===== src/rtl/reset_sequencer_if.sv =====
// rtl/reset_sequencer_if.sv - restart/ready inputs and reset/status outputs of reset_sequencer
interface reset_sequencer_if #(
  parameter int N_DOMAINS = 4
);
  logic                 restart;
  logic [N_DOMAINS-1:0] ready;
  logic [N_DOMAINS-1:0] resets;
  logic [3:0]           step;
  logic                 done;
  logic                 timeout;

  modport master (
    input  restart,
    input  ready,
    output resets,
    output step,
    output done,
    output timeout
  );

  modport slave (
    output restart,
    output ready,
    input  resets,
    input  step,
    input  done,
    input  timeout
  );
endinterface


===== src/rtl/reset_sequencer.sv =====
// rtl/reset_sequencer.sv - ordered LSB-first reset release with gap and ready wait; RST_SEQ_TIMEOUT_EN adds ready timeout/ERR
module reset_sequencer #(
  parameter int          N_DOMAINS     = 4,
  parameter logic [7:0]  HOLD_CYCLES   = 8'd16,
  parameter logic [31:0] STEP_DELAY    = 32'd100,
  parameter logic [31:0] READY_TIMEOUT = 32'd10000
) (
  input logic               i_clk,
  input logic               i_reset,
  reset_sequencer_if.master bus
);

  typedef enum logic [2:0] {
    S_HOLD,
    S_DELAY,
    S_WAIT,
    S_DONE
`ifdef RST_SEQ_TIMEOUT_EN
    , S_ERR
`endif
  } state_t;

  localparam logic [3:0] LAST_STEP = 4'(N_DOMAINS - 1);

  state_t               state_q, state_n;
  logic [31:0]          cnt_q, cnt_n;
  logic [N_DOMAINS-1:0] resets_q, resets_n;
  logic [3:0]           step_q, step_n;
  logic                 done_q, done_n;
  logic                 ready_sel;
`ifdef RST_SEQ_TIMEOUT_EN
  logic                 timeout_q, timeout_n;
`endif

  // Next-state, counter and output decode; restart overrides everything else
  always_comb begin
    state_n   = state_q;
    cnt_n     = (cnt_q != 32'd0) ? cnt_q - 32'd1 : 32'd0;
    resets_n  = resets_q;
    step_n    = step_q;
    done_n    = done_q;
    ready_sel = 1'b0;
`ifdef RST_SEQ_TIMEOUT_EN
    timeout_n = timeout_q;
`endif
    for (int k = 0; k < N_DOMAINS; k++) begin
      if (step_q == 4'(k)) ready_sel = bus.ready[k];
    end

    case (state_q)
      S_HOLD: begin
        if (cnt_q == 32'd0) begin
          state_n = S_DELAY;
          cnt_n   = STEP_DELAY;
        end
      end
      S_DELAY: begin
        if (cnt_q == 32'd0) begin
          for (int k = 0; k < N_DOMAINS; k++) begin
            if (step_q == 4'(k)) resets_n[k] = 1'b0;
          end
          state_n = S_WAIT;
          cnt_n   = READY_TIMEOUT;
        end
      end
      S_WAIT: begin
        if (ready_sel) begin
          if (step_q == LAST_STEP) begin
            state_n = S_DONE;
            done_n  = 1'b1;
          end else begin
            step_n  = step_q + 4'd1;
            state_n = S_DELAY;
            cnt_n   = STEP_DELAY;
          end
        end
`ifdef RST_SEQ_TIMEOUT_EN
        else if (cnt_q == 32'd0) begin
          state_n   = S_ERR;
          resets_n  = '1;
          timeout_n = 1'b1;
          done_n    = 1'b0;
        end
`endif
      end
      S_DONE: begin
        state_n = S_DONE;
      end
`ifdef RST_SEQ_TIMEOUT_EN
      S_ERR: begin
        state_n = S_ERR;
      end
`endif
      default: begin
        state_n = S_HOLD;
        cnt_n   = {24'd0, HOLD_CYCLES};
      end
    endcase

    if (bus.restart) begin
      state_n   = S_HOLD;
      cnt_n     = {24'd0, HOLD_CYCLES};
      resets_n  = '1;
      step_n    = 4'd0;
      done_n    = 1'b0;
`ifdef RST_SEQ_TIMEOUT_EN
      timeout_n = 1'b0;
`endif
    end
  end

  // State and registered outputs; board reset dominates restart
  always_ff @(posedge i_clk) begin
    if (i_reset) begin
      state_q   <= S_HOLD;
      cnt_q     <= {24'd0, HOLD_CYCLES};
      resets_q  <= '1;
      step_q    <= 4'd0;
      done_q    <= 1'b0;
`ifdef RST_SEQ_TIMEOUT_EN
      timeout_q <= 1'b0;
`endif
    end else begin
      state_q   <= state_n;
      cnt_q     <= cnt_n;
      resets_q  <= resets_n;
      step_q    <= step_n;
      done_q    <= done_n;
`ifdef RST_SEQ_TIMEOUT_EN
      timeout_q <= timeout_n;
`endif
    end
  end

  assign bus.resets  = resets_q;
  assign bus.step    = step_q;
  assign bus.done    = done_q;
`ifdef RST_SEQ_TIMEOUT_EN
  assign bus.timeout = timeout_q;
`else
  assign bus.timeout = 1'b0;
`endif

endmodule


===== src/flat_wrapper.sv =====
// flat-port wrapper written by rule: the top's interface ports become plain ports
module reset_sequencer_flat 
#(
  parameter int          N_DOMAINS     = 4,
  parameter logic [7:0]  HOLD_CYCLES   = 8'd16,
  parameter logic [31:0] STEP_DELAY    = 32'd100,
  parameter logic [31:0] READY_TIMEOUT = 32'd10000
)
  (i_clk, i_reset, bus_restart, bus_ready, bus_resets, bus_step, bus_done, bus_timeout);
  reset_sequencer_if #(.N_DOMAINS(N_DOMAINS)) bus_i ();
  input logic i_clk;
  input logic i_reset;
  input wire logic [$bits(bus_i.restart)-1:0] bus_restart;
  input wire logic [$bits(bus_i.ready)-1:0] bus_ready;
  output wire logic [$bits(bus_i.resets)-1:0] bus_resets;
  output wire logic [$bits(bus_i.step)-1:0] bus_step;
  output wire logic [$bits(bus_i.done)-1:0] bus_done;
  output wire logic [$bits(bus_i.timeout)-1:0] bus_timeout;
  assign bus_i.restart = bus_restart;
  assign bus_i.ready = bus_ready;
  assign bus_resets = bus_i.resets;
  assign bus_step = bus_i.step;
  assign bus_done = bus_i.done;
  assign bus_timeout = bus_i.timeout;
  reset_sequencer #(.N_DOMAINS(N_DOMAINS), .HOLD_CYCLES(HOLD_CYCLES), .STEP_DELAY(STEP_DELAY), .READY_TIMEOUT(READY_TIMEOUT)) u_core (.i_clk(i_clk), .i_reset(i_reset), .bus(bus_i));
endmodule

===== config.mk =====
export PLATFORM = asap7
export DESIGN_NAME = reset_sequencer_flat
export DESIGN_NICKNAME = d
export VERILOG_FILES = /design/src/rtl/reset_sequencer_if.sv /design/src/rtl/reset_sequencer.sv /design/src/flat_wrapper.sv
export SDC_FILE = /design/constraint.sdc
export NUM_CORES = 1
export LEC_CHECK = 0
export ABC_AREA = 1
export ABC_CLOCK_PERIOD_IN_PS = 300
export BUFFER_PORTS_ARGS = -buffer_cell BUFx4_ASAP7_75t_R
export CAP_MARGIN = 5
export CORE_MARGIN = 0.75
export CORE_UTILIZATION = 55
export CORNER = TC
export CTS_CLUSTER_SIZE = 20
export DETAILED_ROUTE_END_ITERATION = 10
export PLACE_DENSITY_LB_ADDON = 0.2
export SKIP_CTS_REPAIR_TIMING = 1
export SLEW_MARGIN = 20
export SYNTH_ARGS = -nofsm -noshare
export SYNTH_HDL_FRONTEND = slang
export SYNTH_SLANG_ARGS = --single-unit

===== constraint.sdc =====
# times in ps, capacitances in fF
create_clock -name i_clk -period 300 [get_ports i_clk]
set_clock_uncertainty 15 [all_clocks]
set_input_delay 45 -clock i_clk [delete_from_list [all_inputs] [get_ports i_clk]]
set_output_delay 45 -clock i_clk [all_outputs]
set_load 0.5 [all_outputs]

Word-level counts from Yosys, hierarchy flattened:

Cells that the tools add are included.

* add/subtract/negate cells: 2
* equal/unequal tests: 9
* muxes and demuxes: 15
* bitwise operators: 1
* reduce and logical (&&, ||, !) cells: 12

Operator list (number)
* $mux 32: 5
* $pmux 32 s4: 1
* $logic_not 32->1: 1
* $reduce_bool 32->1: 1
* $sub 32x1->32 const B: 1
* $reduce_and 3->1: 7
* $pmux 3 s4: 1
* $mux 3: 3
* $eq 4x2->1 const B: 2
* $eq 3x2->1 const B: 2
* $ne 2x1->1 const B: 3
* $add 4x1->4 const B: 1
* $eq 4x1->1 const B: 1
* $logic_not 4->1: 1
* $mux 1: 4
* $eq 3x1->1 const B: 1
* $logic_not 3->1: 1
* $mux 2: 1
* $reduce_or 2->1: 1
* $not 1->1: 1

* register bits after elaboration: 44
* bits of input ports: 7

Logic depth before layout (Yosys ltp):

Gate-level depths: netlist of the first run.

* word-level depth: 7
* mapped depth: 9

Least setup slack after synthesis of the first run:

OpenSTA, ideal clock, no wires.

* path kind: reg2reg
* start point: register u_core.cnt_q[2]
* end point: register u_core.state_q[0]
* library setup time: 20.8 ps
* arrival time: 259.9 ps
* slack: 4.2 ps
* stages on the path, launching flop included: 10
* path buffers: 0
* clock period less this slack: 295.8 ps
* cells stage by stage: DFFHQNx1 NAND2x2 NOR2x2 NAND2x2 NOR2x2 NAND2x2 INVx2 NAND2x1 NAND2x1 AOI21x1

* longest elaborated chain between the ends: 3
* elaborated cells between the ends (all ways): 4

Ends and longest elaborated chain
* start: declaration: RTL line reset_sequencer.sv:26 `logic [31:0] cnt_q, cnt_n;`
* start signal: assignment: RTL line reset_sequencer.sv:116 `cnt_q <= {24'd0, HOLD_CYCLES};`
* start signal: assignment: RTL line reset_sequencer.sv:125 `cnt_q <= cnt_n;`
* $logic_not 32->1 (*): RTL line reset_sequencer.sv:52, reset_sequencer.sv:58
* $ne 2x1->1 (no line)
* $reduce_and 3->1 (no line) (*)
* end signal: assignment: RTL line reset_sequencer.sv:124 `state_q <= state_n;`
* end: declaration: RTL line reset_sequencer.sv:25 `state_t state_q, state_n;`

Mark *: on every way between the ends. The rest lies on a longest branch, timed or not.
A chain may end at the register's enable or synchronous reset.

Final worst setup path of the first run:

* start point: register u_core.cnt_q[6]
* end point: register u_core.cnt_q[12]

* longest elaborated chain between the ends: 5
* elaborated cells between the ends (all ways): 9

Ends and longest elaborated chain
* $sub 32x1->32 or $reduce_bool 32->1 (tied branches): RTL line reset_sequencer.sv:38 `cnt_n = (cnt_q != 32'd0) ? cnt_q - 32'd1 : 32'd0;`
* $mux 32: RTL line reset_sequencer.sv:38
* $mux 32: RTL line reset_sequencer.sv:68 `if (step_q == LAST_STEP) begin`
* $mux 32: RTL line reset_sequencer.sv:67 `if (ready_sel) begin`
* $pmux 32 s4 (*): RTL line reset_sequencer.sv:50 `case (state_q)`

Marked as above.

==> results of run 1 <==
## per-stage QoR
stage / power, mW / instance area, sq um
final: 0.420 / 41.2
after global routing: 0.432 / 41.2
after CTS: 0.420 / 41.0
after detailed placement: 0.304 / 39.9
after global placement: 0.304 / 39.9
after floorplan: 0.286 / 35.3
## area by class of cell
cell class,count,area [sq um],area share [%]
Inverter,33,1.50,3.64
Clock buffer,8,1.08,2.62
Sequential cell,43,12.5,30.4
Tie cell,1,0.0437,0.106
Timing Repair Buffer,35,3.40,8.24
Tap cell,58,1.69,4.10
Multi-Input combinational cell,191,21.0,50.9
## sequential cells by signal, indices dropped and copies added, names as in the netlist
register           flops
u_core.bus.done        1
u_core.bus.resets      4
u_core.bus.step        4
u_core.cnt_q          32
u_core.state_q         2
## critical path, stage by stage (launching register included)
cell      delay, ps
DFFHQNx1         74
NAND2x2          25
NOR2x2           22
NAND2x2          22
NOR2x2           16
NAND2x2          25
NAND3x2          14
BUFx10           30
AOI21x1          21
## power groups by stage
stage                     sequential, mW  clock (mW)  combinational [mW]
final                              0.185       0.122               0.113
after global routing               0.185       0.127               0.119
after CTS                          0.185       0.123               0.112
after detailed placement           0.193           0               0.111
after global placement             0.193           0               0.111
after floorplan                    0.193           0              0.0932
## cells by family (layout without fill, tap and decap cells)
kind of cell	count (synthesis)	after routing	share of synthesized area, %
AND/OR/NAND/NOR	132	132	37.5
flip-flops	43	43	35.5
AO/OA/AOI/OAI	42	42	13.7
buffers and inverters	37	76	5.49
XOR/XNOR	17	17	7.72
other	1	1	0.124
## how the worst max path moves through the flow
stage,slack [ps],cells after the start,start,to
finish,4,8,u_core.cnt_q[6],u_core.cnt_q[12]
global route,1,8,u_core.cnt_q[6],u_core.cnt_q[15]
CTS,0.5,7,u_core.cnt_q[0],u_core.cnt_q[30]
detailed placement,7,7,u_core.cnt_q[2],u_core.cnt_q[30]
global placement,7,7,u_core.cnt_q[0],u_core.cnt_q[30]
floorplan,4,9,u_core.cnt_q[2],u_core.state_q[0]
## per-layer routing
layer | share of wire, % | vias up | global-route usage, %
M3 | 45 | 62 | 13.7
M6 | 0 | 0 | 0
M2 | 47 | 1124 | 20.3
M1 | - | 921 | -
M7 | 0 | - | 0
M5 | 2.6 | 0 | 2.31
M4 | 5.0 | 22 | 1.98
## placed cells by master (no fill, tap or decap)
cell type  Yosys  final
AND2x2         7      7
AND3x1         7      7
AND4x1         4      4
AO21x1         6      6
AO31x2         1      1
AOI21x1       22     22
BUFx10         0      2
BUFx2          2      6
BUFx24         0      1
BUFx3          0     19
BUFx4          0     15
DFFHQNx1      43     43
INVx1         30     30
INVx2          2      2
INVx3          1      1
NAND2x1       46     44
NAND2x2        6      8
NAND3x1        6      6
NAND3x2        2      2
NOR2x1        39     38
NOR2x2         5      6
NOR3x1         2      2
OA21x2         1      1
OAI21x1       12     12
OR2x2          5      5
OR3x1          3      3
TIELOx1        1      1
XNOR2x2        5      5
XOR2x2        12     12
==> summary.md, run 1 <==
| Metric | Value |
|---|---|
| Synth top area share | 35.5% |
| Largest net degree at the start of global routing | 26 |
| M2 WL | 234 um |
| Nets | 317 |
| Final WL | 499 um |
| Share of post-route cells with drive strength above 1 | 29.9% |
| Peak VDD IR | 3.20 mV |
| Final WS setup | 3.73 ps |
| Post-synth top cells | 46 x NAND2x1, 43 x DFFHQNx1, 39 x NOR2x1 |
| Worst reg2reg setup slack | 4 ps |
| Most frequently used flop master after synthesis | DFFHQNx1 |
| Final hold violation count | 0 |
| Die Y | 9.51 um |
| RSZ-0062 raised after global routing | false |
| Gr ovfl total | 0 |
| GPL Wtd Cong | 0.548 |
| Die area | 90.5 sq um |
| Pre-antenna DRT Iters | 2 |
| CTS Buf Count | 5 |
| Worst slack at placement | 6.62 ps |
| Count leader, synth | NAND2x1 |
| Worst reg2reg startpoint | u_core.cnt_q[6] |
| Mapped Nets | 279 |
| Number of max-cap violations | 0 |
| # placed instances | 360 |
| Crit path DAT | 321 ps |
| Share of power burned in registers | 44.0% |
| Initial core utilization | 56.4% |
| Vias in the first global route | 2133 |
| Final Max Slew Viols | 0 |
| Worst hold slack | 21.0 ps |
| Power share of the clock group | 29.0% |
| Seq/Total Area, Yosys | 35.5% |
| CP Capture Type | flip-flop |
| Post-route DRC | 0 |
| Fill count | 345 |
| Mapped Cells | 272 |
| Critical Path RT | 325 ps |
| Status | finished clean |
| Top post-synthesis cells by area | DFFHQNx1 36%, NAND2x1 11%, NOR2x1 9.7% |
| NetSw | 0.125 mW |
| Warnings, synthesis | 1 |
| CTS Sinks | 43 |
| Flops & latches, synth | 43 |
| Wire length on M4 | 25 um |
| Hold Path Class | input pin to flip-flop |
| Post-Syn Area | 35.3 sq um |
| R2R Path End | u_core.cnt_q[12] |
| Comb pwr share | 26.9% |
| Antenna diodes | 0 |
| Pint | 0.295 mW |
| GRT Util Overall | 7.79% |
| Cell taking the most area after synthesis | DFFHQNx1 |
| Post-DRT Antenna Nets | 0 |
| Count of different cell masters after synthesis | 26 |
| Rows | 29 |
| Hold EP | u_core.cnt_q[9] |
| R2r worst-path depth | 8 |
| DP HPWL | 401 um |
| Wire per inst | 1.35 um |
| Final std cells w/o fill | 369 |
| CP Max Fanout | 25 |
| Part of the cycle the worst path needs | 98.8% |
| Pleak | 39.9 nW |
| H-tree levels | 2 |
| Max_slew headroom | 71.4% |
| WS Path Type | flip-flop to flip-flop |
| Startpoint class of the critical path | flip-flop |
| Final Critical Period | 296 ps |
| Worst hold stages | 3 |
| Clk Latency, worst-skew pair | 55 ps |
| Avg Cell Area, Syn | 0.130 sq um |
| CTS tree | done |
| Final setup fails | 0 |
| Final core occ | 65.9% |
| DR iter-0 viols | 55 |
| M3 routed WL | 226 um |
| Net Sw Frac | 29.8% |
| I/O pin count | 17 |
| HP Start | i_reset |
| First-pass GRT wire length | 905 um |
| Vias per cell | 5.77 |
| Area Overhead vs Synth | 16.7% |
| Die X | 9.51 um |
| Vias | 2129 |
| Core Box Area | 62.6 sq um |
| Power Density | 10200 nW/um^2 |
| Port bufs | 15 |
| Buffer levels on the longest clock path | 2 |
| Root Buffer | BUFx2 |
| Slew @ Worst Pin | 91.6 ps |
| Highest clock rate | 3.38 GHz |
| FFs w/ async S/R, synth | 0% |
| Setup TNS | 0 ps |
| Clock transition at path regs | 41 ps |
Power figures use the tool's default switching activity.
==> run 2: changes to the inputs <==
SETUP_SLACK_MARGIN = 40.0   (was default)
TNS_END_PERCENT = 1   (was default)
==> summary.md, run 2 (synthesized netlist as in run 1, its figures left out) <==
| Metric | Value |
|---|---|
| Status | finished clean (unchanged) |
| CP Max Fanout | 4 (was 25) |
| GRT Util Overall | 7.61% (was 7.79%) |
| Part of the cycle the worst path needs | 92.8% (was 98.8%) |
| Port bufs | 15 (unchanged) |
| Post-route DRC | 0 (unchanged) |
| Initial core utilization | 56.4% (unchanged) |
| Max reg flops | 32 (unchanged) |
| Crit-path leading delay family | simple AND/OR/NAND/NOR gates (unchanged) |
| Pre-antenna DRT Iters | 3 (was 2) |
| Wire per inst | 1.42 um (was 1.35 um) |
| Max_slew headroom | 71.8% (was 71.4%) |
| Fill count | 350 (was 345) |
| DR iter-0 viols | 27 (was 55) |
| Pleak | 41.9 nW (was 39.9 nW) |
| Startpoint class of the critical path | flip-flop (unchanged) |
| First-pass GRT wire length | 881 um (was 905 um) |
| Die Y | 9.51 um (unchanged) |
| Vias | 2222 (was 2129) |
| Clk Latency, worst-skew pair | 54 ps (was 55 ps) |
| Final WL | 543 um (was 499 um) |
| Critical Path RT | 325 ps (about the same) |
| I/O pin count | 17 (unchanged) |
| Nets | 333 (was 317) |
| Top sig layer | M5 (unchanged) |
| Power Density | 8990 nW/um^2 (was 10200 nW/um^2) |
| Sequential Area | 12.5 sq um (unchanged) |
| Slowest CP cell | DFFHQNx1 (unchanged) |
| Number of max-cap violations | 0 (unchanged) |
| Post-DRT Antenna Nets | 0 (unchanged) |
| Gr ovfl total | 0 (unchanged) |
| H-tree levels | 2 (unchanged) |
| Final Max Slew Viols | 0 (unchanged) |
| Slew @ Worst Pin | 90.2 ps (was 91.6 ps) |
| Vias per cell | 5.80 (was 5.77) |
| Commonest cells after routing, fill and taps aside | 43 x NAND2x1, 43 x DFFHQNx1, 38 x NOR2x1 (was 44 x NAND2x1, 43 x DFFHQNx1, 38 x NOR2x1) |
| Placed Area | 39.7 sq um (was 39.9 sq um) |
| Largest net degree at the start of global routing | 14 (was 26) |
| Root Buffer | BUFx2 (unchanged) |
| Hold Path Class | input pin to flip-flop (unchanged) |
| Multi-input gate area | 21.0 sq um (about the same) |
| Final Critical Period | 278 ps (was 296 ps) |
| WP buf/inv | 2 (was 1) |
| Clock transition at path regs | 37 ps (was 41 ps) |
| Final setup fails | 0 (unchanged) |
| # placed instances | 357 (was 360) |
| Final instance area | 42.1 sq um (was 41.2 sq um) |
| Biggest register | u_core.cnt_q (unchanged) |
| M3 routed WL | 266 um (was 226 um) |
| CTS Sinks | 43 (unchanged) |
| CTS tree | done (unchanged) |
| CP Cell Sequence | NAND2x2, NOR2x2, BUFx3, NAND3x1, NOR3x1, INVx1, OAI21x1, AOI21x1 (was NAND2x2, NOR2x2, NAND2x2, NOR2x2, NAND2x2, NAND3x2, BUFx10, AOI21x1) |
| Buffer levels on the longest clock path | 2 (unchanged) |
| GPL Wtd Cong | 0.519 (was 0.548) |
| Share of post-route cells with drive strength above 1 | 33.2% (was 29.9%) |
| Antenna diodes | 0 (unchanged) |
| CP Capture Type | flip-flop (unchanged) |
| Peak VDD IR | 2.63 mV (was 3.20 mV) |
| Core Box Area | 62.6 sq um (unchanged) |
| WS Path Type | flip-flop to flip-flop (unchanged) |
| Worst path max stage delay | 70 ps (was 74 ps) |
| Die X | 9.51 um (unchanged) |
| CTS Buf Count | 5 (unchanged) |
| Die area | 90.5 sq um (unchanged) |
| Highest clock rate | 3.59 GHz (was 3.38 GHz) |
| Setup TNS | 0 ps (unchanged) |
| Final hold violation count | 0 (unchanged) |
| M2 WL | 240 um (was 234 um) |
| Area Overhead vs Synth | 19.1% (was 16.7%) |
| Crit path DAT | 304 ps (was 321 ps) |
| DP HPWL | 419 um (was 401 um) |
| Wire length on M4 | 25 um (unchanged) |
| Rows | 29 (unchanged) |
| Vias in the first global route | 2050 (was 2133) |
| Final std cells w/o fill | 383 (was 369) |
| RSZ-0062 raised after global routing | true (was false) |
[run 2: tightest hold or removal path: stages]
cell and delay, ps:
BUFx4 19, NOR2x1 26, AND3x1 26
[run 2: routing by layer]
layer	vias to the layer above	GRT usage, %
M1	952	-
M2	1199	18.4
M3	58	14.7
M4	13	2.02
M5	0	1.83
M6	0	0
M7	-	0
[run 2: layout make-up]
| class | count | share of cell area [%] |
|---|---|---|
| well taps | 58 | 4.02 |
| inverters | 33 | 3.57 |
| tie cells | 1 | 0.104 |
| flip-flops and latches | 43 | 29.8 |
| clock buffers | 6 | 1.04 |
| multi-input cells | 191 | 50.0 |
| repair buffers | 51 | 11.5 |
[run 2: report_power, final]
| group | switching (mW) | total [mW] | internal (mW) |
|---|---|---|---|
| Combinational | 0.0667 | 0.122 | 0.0550 |
| Clock | 0.0508 | 0.0713 | 0.0205 |
| Sequential | 0.00611 | 0.185 | 0.179 |
| Total | 0.124 | 0.378 | 0.254 |
[run 2: metrics by stage]
step | setup slack (ps) | util [%] | hold WS [ps] | power, mW
final | 21.6 | 67.2 | 27.9 | 0.378
after global routing | 11.2 | 67.2 | 26.7 | 0.390
after CTS | 7.14 | 64.1 | 28.1 | 0.369
after detailed placement | 10.3 | 63.4 | 40.5 | 0.304
after global placement | 12.8 | 63.4 | 39.1 | 0.304
after floorplan | 12.1 | - | 37.0 | 0.286
[run 2: path summary, 6_finish.rpt]
kind | start | to | slack (ps) | cells past startpoint
min reg2reg | u_core.bus.done | u_core.bus.done | 39 | 1
max reg2reg | u_core.cnt_q[0] | u_core.cnt_q[27] | 22 | 8
min | i_reset | u_core.bus.step[0] | 28 | 3
max | u_core.cnt_q[0] | u_core.cnt_q[27] | 22 | 8
==> run 3: changes to the inputs <==
--- a/config.mk
+++ b/config.mk
@@ -11,3 +11,2 @@
 export CAP_MARGIN = 5
-export CORE_MARGIN = 0.75
 export CORE_UTILIZATION = 55
==> constraint.sdc (replaced) <==
# times in ps, capacitances in fF
create_clock -name i_clk -period 300 [get_ports i_clk]
set_clock_uncertainty 15 [all_clocks]
set_input_delay 15 -clock i_clk [delete_from_list [all_inputs] [get_ports i_clk]]
set_output_delay 15 -clock i_clk [all_outputs]
set_load 0.5 [all_outputs]
==> summary.md, run 3 (synthesized netlist as in run 1, its figures left out) <==
| Metric | Value |
|---|---|
| Status | finished clean (unchanged) |
| Area Overhead vs Synth | 24.2% (was 19.1%) |
| Pleak | 45.1 nW (was 41.9 nW) |
| Final WL | 554 um (was 543 um) |
| M3 routed WL | 303 um (was 266 um) |
| Slowest CP cell | DFFHQNx1 (unchanged) |
| Core Box Area | 62.2 sq um (was 62.6 sq um) |
| Vias per cell | 5.60 (was 5.80) |
| Fill count | 329 (was 350) |
| Worst slack at placement | 9.01 ps (was 10.3 ps) |
| Share of post-route cells with drive strength above 1 | 36.4% (was 33.2%) |
| Post-DRT Antenna Nets | 0 (unchanged) |
| CTS tree | done (unchanged) |
| Crit path DAT | 306 ps (was 304 ps) |
| Part of the cycle the worst path needs | 92.2% (was 92.8%) |
| Hold Path Class | input pin to flip-flop (unchanged) |
| Power Density | 9720 nW/um^2 (was 8990 nW/um^2) |
| Nets | 344 (was 333) |
| Wire per inst | 1.40 um (was 1.42 um) |
| Peak VDD IR | 3.24 mV (was 2.63 mV) |
| Wire length on M4 | 25 um (unchanged) |
| Number of max-cap violations | 0 (unchanged) |
| Die area | 100 sq um (was 90.5 sq um) |
| CTS Buf Count | 5 (unchanged) |
| Buffer levels on the longest clock path | 2 (unchanged) |
| Final Critical Period | 277 ps (was 278 ps) |
| Highest clock rate | 3.62 GHz (was 3.59 GHz) |
| CTS Sinks | 43 (unchanged) |
| Startpoint class of the critical path | flip-flop (unchanged) |
| Root Buffer | BUFx2 (unchanged) |
| M2 WL | 216 um (was 240 um) |
| Clk Latency, worst-skew pair | 57 ps (was 54 ps) |
| CP Capture Type | flip-flop (unchanged) |
| DP HPWL | 410 um (was 419 um) |
| Commonest cells after routing, fill and taps aside | 43 x NAND2x1, 43 x DFFHQNx1, 40 x BUFx3 (was 43 x NAND2x1, 43 x DFFHQNx1, 38 x NOR2x1) |
| Final hold violation count | 0 (unchanged) |
| Setup TNS | 0 ps (unchanged) |
| Max reg flops | 32 (unchanged) |
| Rows | 29 (unchanged) |
| I/O pin count | 17 (unchanged) |
| Antenna diodes | 0 (unchanged) |
| Initial core utilization | 56.8% (was 56.4%) |
| Gr ovfl total | 0 (unchanged) |
| Slew @ Worst Pin | 87.6 ps (was 90.2 ps) |
| First-pass GRT wire length | 888 um (was 881 um) |
| Clock transition at path regs | 43 ps (was 37 ps) |
| Pre-antenna DRT Iters | 3 (unchanged) |
| CP Cell Sequence | NAND2x1, NOR2x1, NAND2x2, NOR2x2, BUFx3, AND3x1, XOR2x2, NOR2x1 (was NAND2x2, NOR2x2, BUFx3, NAND3x1, NOR3x1, INVx1, OAI21x1, AOI21x1) |
| GRT Util Overall | 6.95% (was 7.61%) |
| Post-route DRC | 0 (unchanged) |
| DR iter-0 viols | 25 (was 27) |
| Biggest register | u_core.cnt_q (unchanged) |
| RSZ-0062 raised after global routing | true (unchanged) |
| CP Max Fanout | 6 (was 4) |
| Worst path max stage delay | 65 ps (was 70 ps) |
| Total Power | 0.426 mW (was 0.378 mW) |
| Die X | 10.0 um (was 9.51 um) |
| H-tree levels | 2 (unchanged) |
| Final Max Slew Viols | 0 (unchanged) |
| Multi-input gate area | 21.2 sq um (was 21.0 sq um) |
| Critical Path RT | 329 ps (was 325 ps) |
| Die Y | 10.0 um (was 9.51 um) |
| Final WS setup | 23.4 ps (was 21.6 ps) |
| Max_slew headroom | 72.6% (was 71.8%) |
| Cell mode on critical path | NOR2x1 |
| Vias in the first global route | 2105 (was 2050) |
| Largest net degree at the start of global routing | 17 (was 14) |
| Sequential Area | 12.5 sq um (unchanged) |
| WS Path Type | flip-flop to flip-flop (unchanged) |
| Final setup fails | 0 (unchanged) |
| Port bufs | 15 (unchanged) |
| Vias | 2216 (was 2222) |
| GPL Wtd Cong | 0.518 (was 0.519) |
[run 3: cell types whose count changed in the layout (fill, tap and decap cells not counted), sizes merged]
cell  previous run  this run
BUF             57        68
INV             33        35
[run 3: layout make-up]
type	count	share of cell area (%)
clock buffer	6	1.83
clock inverter	2	0.333
inverter	33	3.46
multi-input combinational	191	48.3
sequential	43	28.6
tap	58	3.86
tie	1	0.0998
timing repair buffer	62	13.6
[run 3: critical path: cells and delay by family, from the launching register on]
kind                      cells  cell delay [ps]
buffers and inverters         1               28
and+or+nand+nor               6              125
DFF                           1               65
xor gates and xnor gates      1               30
[run 3: final timing paths]
kind                            to              from  slack, ps  cells after the start
hold / removal     u_core.cnt_q[7]      bus_ready[2]          6                      6
setup reg to reg  u_core.cnt_q[21]  u_core.cnt_q[14]         23                      8
setup / recovery  u_core.cnt_q[21]  u_core.cnt_q[14]         23                      8
hold reg to reg    u_core.bus.done   u_core.bus.done         38                      1
[run 3: layer usage]
layer	track usage [%]	vias up	share of wire (%)
M1	-	974	-
M2	14.0	1185	39
M3	15.3	49	55
M4	2.45	8	4.5
M5	1.74	0	1.3
M6	0	0	0
M7	0	-	0
[run 3: where the power goes]
| part | internal, mW | leakage (nW) | total, mW | switching, mW |
|---|---|---|---|---|
| clock | 0.0528 | 1.21 | 0.112 | 0.0594 |
| sequential | 0.179 | 9.42 | 0.185 | 0.00580 |
| combinational | 0.0596 | 34.4 | 0.130 | 0.0699 |
[run 3: stage by stage]
step	instances	hold slack [ps]	utilization, %	area, sq um
6_report	396	5.72	70.5	43.8
5_1_grt	396	7.12	70.5	43.8
4_1_cts	362	-5.23	64.8	40.3
3_5_place_dp	354	39.1	63.3	39.4
3_3_place_gp	354	38.6	63.3	39.4
2_1_floorplan	272	34.5	-	35.4
